===== config.mk =====
export PLATFORM = asap7
export DESIGN_NAME = shiftreg_cfg_loader
export DESIGN_NICKNAME = d
export VERILOG_FILES = /design/src/rtl/shiftreg_cfg_loader.sv
export SDC_FILE = /design/constraint.sdc
export NUM_CORES = 1
export LEC_CHECK = 0
export ABC_CLOCK_PERIOD_IN_PS = 380
export BUFFER_PORTS_ARGS = -buffer_cell BUFx2_ASAP7_75t_R
export CORE_MARGIN = 2
export CORE_UTILIZATION = 35
export CORNER = TC
export CTS_CLUSTER_SIZE = 40
export DETAILED_ROUTE_END_ITERATION = 16
export GPL_ROUTABILITY_DRIVEN = 0
export PLACE_DENSITY = 0.61
export RECOVER_POWER = 100
export SYNTH_ARGS = -nofsm -noshare
export SYNTH_HDL_FRONTEND = slang
export SYNTH_SLANG_ARGS = --single-unit

===== constraint.sdc =====
# times in ps, capacitances in fF
create_clock -name CLK -period 380 [get_ports CLK]
set_input_delay 76 -clock CLK [delete_from_list [all_inputs] [get_ports CLK]]
set_output_delay 76 -clock CLK [all_outputs]
set_load 1 [all_outputs]

===== src/rtl/shiftreg_cfg_loader.sv =====
// Serial loader for the static and dynamic chip configuration shift registers.
// Ports: CLK/RST (sync, active high); start/mode/abort plus stat_data/dyn_data
// in; signal_out, sel_stat, sel_dyn, latch_stat, latch_dyn, busy, done out.
module shiftreg_cfg_loader #(
    parameter int SIZESRSTAT  = 88,
    parameter int SIZESRDYN   = 16,
    parameter int N_WAIT_PRE  = 8,
    parameter int N_WAIT_POST = 20,
    parameter bit MSB_FIRST   = 1'b1
) (
    input  logic                  CLK,
    input  logic                  RST,
    input  logic                  start,
    input  logic [1:0]            mode,
    input  logic                  abort,
    input  logic [SIZESRSTAT-1:0] stat_data,
    input  logic [SIZESRDYN-1:0]  dyn_data,
    output logic                  signal_out,
    output logic                  sel_stat,
    output logic                  sel_dyn,
    output logic                  latch_stat,
    output logic                  latch_dyn,
    output logic                  busy,
    output logic                  done
);

    localparam int MAX_SR = (SIZESRSTAT > SIZESRDYN) ? SIZESRSTAT : SIZESRDYN;
    localparam int MAX_WT = (N_WAIT_PRE > N_WAIT_POST) ? N_WAIT_PRE : N_WAIT_POST;
    localparam int MAXD   = (MAX_SR > MAX_WT) ? MAX_SR : MAX_WT;
    localparam int CW     = $clog2(MAXD);

    typedef enum logic [2:0] {
        IDLE, WAIT_PRE, SHIFT_STAT, LATCH_STAT,
        SHIFT_DYN, LATCH_DYN, WAIT_POST, DONE
    } state_e;

    state_e                state_q, state_d;
    logic [CW-1:0]         cnt_q, cnt_d;
    logic [1:0]            mode_q, mode_d;
    logic [SIZESRSTAT-1:0] stat_sr_q, stat_sr_d;
    logic [SIZESRDYN-1:0]  dyn_sr_q, dyn_sr_d;

    always_comb begin
        state_d   = state_q;
        mode_d    = mode_q;
        stat_sr_d = stat_sr_q;
        dyn_sr_d  = dyn_sr_q;
        unique case (state_q)
            IDLE: begin
                if (start && (mode != 2'b00) && !abort) begin
                    mode_d    = mode;
                    stat_sr_d = stat_data;
                    dyn_sr_d  = dyn_data;
                    state_d   = WAIT_PRE;
                end
            end
            WAIT_PRE: begin
                if (cnt_q == CW'(N_WAIT_PRE - 1))
                    state_d = mode_q[1] ? SHIFT_STAT : SHIFT_DYN;
            end
            SHIFT_STAT: begin
                // The outgoing bit always sits at one fixed end.
                stat_sr_d = MSB_FIRST ? {stat_sr_q[SIZESRSTAT-2:0], 1'b0}
                                      : {1'b0, stat_sr_q[SIZESRSTAT-1:1]};
                if (cnt_q == CW'(SIZESRSTAT - 1))
                    state_d = LATCH_STAT;
            end
            LATCH_STAT: begin
                state_d = mode_q[0] ? SHIFT_DYN : WAIT_POST;
            end
            SHIFT_DYN: begin
                dyn_sr_d = MSB_FIRST ? {dyn_sr_q[SIZESRDYN-2:0], 1'b0}
                                     : {1'b0, dyn_sr_q[SIZESRDYN-1:1]};
                if (cnt_q == CW'(SIZESRDYN - 1))
                    state_d = LATCH_DYN;
            end
            LATCH_DYN: begin
                state_d = WAIT_POST;
            end
            WAIT_POST: begin
                if (cnt_q == CW'(N_WAIT_POST - 1))
                    state_d = DONE;
            end
            DONE: begin
                state_d = IDLE;
            end
            default: begin
                state_d = IDLE;
            end
        endcase
        if ((state_q != IDLE) && abort)
            state_d = IDLE;
        // Restart on every state entry; held at zero while idle.
        if ((state_d != state_q) || (state_q == IDLE))
            cnt_d = '0;
        else
            cnt_d = cnt_q + CW'(1);
    end

    always_ff @(posedge CLK) begin
        if (RST) begin
            state_q   <= IDLE;
            cnt_q     <= '0;
            mode_q    <= '0;
            stat_sr_q <= '0;
            dyn_sr_q  <= '0;
        end else begin
            state_q   <= state_d;
            cnt_q     <= cnt_d;
            mode_q    <= mode_d;
            stat_sr_q <= stat_sr_d;
            dyn_sr_q  <= dyn_sr_d;
        end
    end

    logic stat_bit, dyn_bit;
    assign stat_bit = MSB_FIRST ? stat_sr_q[SIZESRSTAT-1] : stat_sr_q[0];
    assign dyn_bit  = MSB_FIRST ? dyn_sr_q[SIZESRDYN-1] : dyn_sr_q[0];

    assign sel_stat   = (state_q == SHIFT_STAT);
    assign sel_dyn    = (state_q == SHIFT_DYN);
    assign latch_stat = (state_q == LATCH_STAT);
    assign latch_dyn  = (state_q == LATCH_DYN);
    assign busy       = (state_q != IDLE);
    assign done       = (state_q == DONE);
    assign signal_out = (sel_stat & stat_bit) | (sel_dyn & dyn_bit);

endmodule

Yosys cells after proc, flatten, opt, wreduce, memory -nomap -nowiden
Cells that the tools add are included.

Bits in registers: 116.

Mux-type cells: 13. Equality and inequality tests: 13. Reductions and logical operators: 14. Add/sub/neg operators: 1. Bitwise logic cells: 3.

Operators with widths (count): case mux 88 bit (2 select lines) (1); two-way mux 88 bit (1); case mux 16 bit (2 select lines) (1); case mux 3 bit (8 select lines) (1); two-way mux 3 bit (7); two-way mux 16 bit (1); equality test 3 bit (second input constant) (4); adder 7 x 1 -> 7 bit (second input constant) (1); equality test 7 x 3 -> 1 bit (second input constant) (1); equality test 7 x 4 -> 1 bit (second input constant) (1); equality test 7 x 5 -> 1 bit (second input constant) (1); equality test 7 bit (second input constant) (1); equality test 3 x 2 -> 1 bit (second input constant) (2); AND reduction 2 bit (3); nonzero test 2 bit (3); equality test 3 x 1 -> 1 bit (second input constant) (1); logical AND 1 bit (3); logical NOT 3 bit (1); != test 3 bit (1); nonzero test 3 bit (1); bitwise AND 1 bit (2); two-way mux 2 bit (1); != test 2 bit (second input constant) (1); OR reduction 2 bit (1); other kinds (3) (3).

Longest topological paths before layout
Depth in word-level cells: 9. Gate-level depth with buffers: 8. Mapped depth without buffers: 6.

Worst setup path before layout
Ideal clock, no wire load.

Path type: reg2out. From: reg state_q[0]. To: out sel_stat. Buffers on the path: 4. Arrival time: 227.8 ps. Slack: 76.2 ps. Stages on the path, launching flop included: 8. Cells stage by stage: DFFHQNx1 BUFx4f INVx1 OR3x1 BUFx3 INVx2 BUFx3 BUFx4f.

Word-level cells in the longest chain between the ends: 1.

RTL lines: start: declaration (RTL line 37) `state_e state_q, state_d;`; start signal: assignment (RTL line 108) `state_q <= state_d;`; equality test 3 x 2 -> 1 bit (RTL line 120) `assign sel_stat = (state_q == SHIFT_STAT);`; end: declaration (RTL line 19) `output logic sel_stat,`.

Every way passes these cells.

Final worst setup path
From: reg state_q[0]. To: reg stat_sr_q[38].

Word-level cells in the longest chain between the ends: 3.

RTL lines: logical NOT 3 bit or equality test 3 x 2 -> 1 bit (tied branches) (RTL line 48) `unique case (state_q)`; != test 2 bit (no line) or nonzero test 2 bit (tied branches); AND reduction 2 bit (no line); end signal: assignment (RTL line 111) `stat_sr_q <= stat_sr_d;`; end: declaration (RTL line 40) `logic [SIZESRSTAT-1:0] stat_sr_q, stat_sr_d;`.

Several ways; a longest one is shown, not always the timed one. A chain may end at the register's enable or synchronous reset.

==> summary.txt <==
Timing
  • Unrepaired setup endpoints after global routing: no
  • Final Hold Vio Count: 0
  • Fin crit share: 96.7%
  • Slew HR: 44.2%
  • Final Max Tran Viols: 0
  • Worst hold slack: 31.6 ps
  • Max Clock Freq: 2.72 GHz
  • Number of endpoints failing setup at the final stage: 0
  • Post-layout min period: 368 ps
  • Clock Skew: 5.37 ps
  • Setup TNS Final: 0 ps
  • Measured slew at the worst slew-check pin: 179 ps

Setup path
  • Setup CP Type: flop to flop
  • Endpoint type of the worst setup path: flop
  • Critical path, cell by cell: BUFx3, AND2x4, AND5x1, BUFx24, NAND2x1, OA211x2, AOI211x1
  • Cell count of the worst reg-to-reg path: 7
  • Crit path largest cell delay: 64 ps
  • CP required: 442 ps
  • Startpoint Class: flop
  • Worst-path maximum fanout: 94
  • FF-to-FF End: stat_sr_q[38]$_SDFFE_PP0P_
  • Crit path to: stat_sr_q[38]$_SDFFE_PP0P_
  • Slowest CP cell: AND5x1
  • Worst r2r src: state_q[0]$_SDFF_PP0_
  • Critical Path AT: 430 ps
  • Worst Setup SP: state_q[0]$_SDFF_PP0_
  • Register-to-register setup slack: 12 ps

Pwr
  • Max rail drop VDD: 3.67 mV
  • LEAKAGE: 84.7 nW
  • Pwr dens: 9660 nW/µm²

Detailed routing
  • DR WL/cell: 2.28 µm
  • First drt pass iteration count: 3
  • Vias/cell: 7.41
  • Post-route DRC: 0
  • Starting DRT DRC Count: 239
  • DRT Wirelength: 1810 µm
  • DR vias: 5,873
  • ANT nets after route: 0

Synthesis
  • Seq/Total Area, Yosys: 39.1%
  • Number of synthesized register bits: 116
  • Post-Syn Area per Cell: 0.151 µm²
  • Async SR Flop Fraction: 0%
  • Cells after Synth: 572
  • Post-synth cell types: 35
  • Mapped Area: 86.4 µm²
  • Top FF cell, synth: DFFHQNx1
  • Ys Warns: 1
  • Net Count, Synth: 682

Die
  • Die Y: 19.7 µm
  • Die width: 19.7 µm
  • Starting density of the core: 35.9%
  • Row count: 57
  • Die area: 389 µm²
  • Core area: 241 µm²
  • I/O pin count: 117

CTS
  • Clk Tree Root Cell: BUFx4
  • CTS Hold Bufs: 0
  • Clock Latency Late Sink: 83 ps
  • Clock Pin Slew Worst Setup and Hold Paths: 14 ps
  • H-tree levels: 4
  • CTS tree: built
  • Sinks on Clock Net: 116
  • TritonCTS buffer count: 17
  • Clock Tree Buf Depth: 2

Final layout
  • Share of cells above drive strength 1: 43.9%
  • Diodes inserted: 0
  • Area Overhead vs Synth: 18.1%
  • NumNets Final: 776

Place
  • # port buffers: 116
  • Dpl hpwl: 1230 µm

Status
  • Status: finished, final reports clean

GRT
  • Vias in the first global route: 5,661
  • Total congestion overflow: 0
  • Global-route wire length before repair: 2880 µm
  • Tot GR Track Use: 5.65%
  • Largest net degree at the start of global routing: 104

Min path
  • Tightest Hold Check Type: input port to flop

Run
  • Max Cap Violations: 0
-- what timing repair did --
item / CTS / global route
gates resized for setup: 3 / 3
setup endpoints to repair: 1 / 1
setup buffers: 1 / 1
-- stage by stage --
step | total power [mW] | std cells | utilization, % | setup WS, ps | cell area, µm²
floorplan | 0.481 | 572 | - | 76.2 | 86.4
global placement | 0.508 | 758 | 39.6 | 60.1 | 95.4
detailed placement | 0.509 | 758 | 39.6 | 54.7 | 95.4
CTS | 0.991 | 791 | 42.2 | 2.81 | 102
global route | 1.01 | 793 | 42.4 | 3.26 | 102
finish | 0.986 | 793 | 42.4 | 12.4 | 102
-- layout by cell type (no fill, tap or decap), drive strengths merged, types with 5 or more instances in the layout --
| cell | n |
|---|---|
| AND2 | 6 |
| AND3 | 5 |
| AO21 | 6 |
| AOI211 | 102 |
| BUF | 164 |
| DFFHQN | 116 |
| INV | 15 |
| NAND2 | 109 |
| NOR2 | 5 |
| OA21 | 5 |
| OA211 | 105 |
| OR2 | 5 |
| OR3 | 9 |
-- critical path: cells and delay by family (launching register included) --
kind	cells	cell delay, ps
AO/OA/AOI/OAI	2	59
flip-flops	1	56
buffers and inverters	2	69
AND/OR/NAND/NOR	3	107
-- metal layers --
metal | share of wire [%] | routed length, µm | track usage, %
M7 | 0 | 0 | 0
M5 | 5.8 | 104 | 2.37
M4 | 9.0 | 162 | 2.59
M3 | 46 | 826 | 10.1
M2 | 40 | 715 | 12.8
M6 | 0 | 0 | 0
-- sequential cells by signal (all words and copies together), names as in the netlist --
register	cells
cnt_q	7
dyn_sr_q	16
mode_q	2
stat_sr_q	88
state_q	3
-- area by class of cell --
cell class,count,area [µm²]
multi-input cells,384,47.0
repair buffers,134,11.1
clock buffers,30,6.07
well taps,114,3.32
flip-flops and latches,116,33.8
inverters,13,0.627
fillers,1134,139
clock inverters,2,0.146
-- report_power, final --
| group | total, mW | switching, mW | internal, mW |
|---|---|---|---|
| Combinational | 0.103 | 0.0496 | 0.0533 |
| Clock | 0.486 | 0.156 | 0.330 |
| Sequential | 0.397 | 0.0101 | 0.387 |
| Total | 0.986 | 0.216 | 0.770 |
-- cell families after synthesis --
logic type,after synthesis,share of synthesized area (%)
AOI/OAI and AO/OA,226,37.3
xor gates and xnor gates,4,0.742
buffers and inverters,72,6.17
and+or+nand+nor,154,16.7
DFF,116,39.1
-- how the worst min path moves through the flow --
stage               slack [ps]  cells past startpoint                        end                 startpoint
finish                      32                      3      state_q[2]$_SDFF_PP0_                      abort
global route                28                      3  stat_sr_q[0]$_SDFFE_PP0P_               stat_data[0]
CTS                         29                      3      state_q[2]$_SDFF_PP0_                      abort
detailed placement          57                      1  stat_sr_q[2]$_SDFFE_PP0P_  stat_sr_q[1]$_SDFFE_PP0P_
global placement            56                      1  stat_sr_q[2]$_SDFFE_PP0P_  stat_sr_q[1]$_SDFFE_PP0P_
floorplan                   55                      1  dyn_sr_q[10]$_SDFFE_PP0P_  dyn_sr_q[10]$_SDFFE_PP0P_
-- Yosys cell counts (5+ instances only) --
| library cell | instances | area, µm² |
|---|---|---|
| DFFHQNx1 | 116 | 33.8 |
| AOI211x1 | 102 | 17.8 |
| AO21x1 | 6 | 0.525 |
| OA211x2 | 105 | 12.2 |
| NAND2x1 | 109 | 9.54 |
| OR3x1 | 8 | 0.700 |
| AND2x2 | 5 | 0.437 |
| INVx1 | 12 | 0.525 |
| BUFx2 | 40 | 2.92 |
| OA21x2 | 5 | 0.510 |
| BUFx3 | 15 | 1.31 |
| NOR2x1 | 5 | 0.437 |
| AND3x1 | 5 | 0.437 |
No activity file was read; power rests on OpenSTA's default activity.
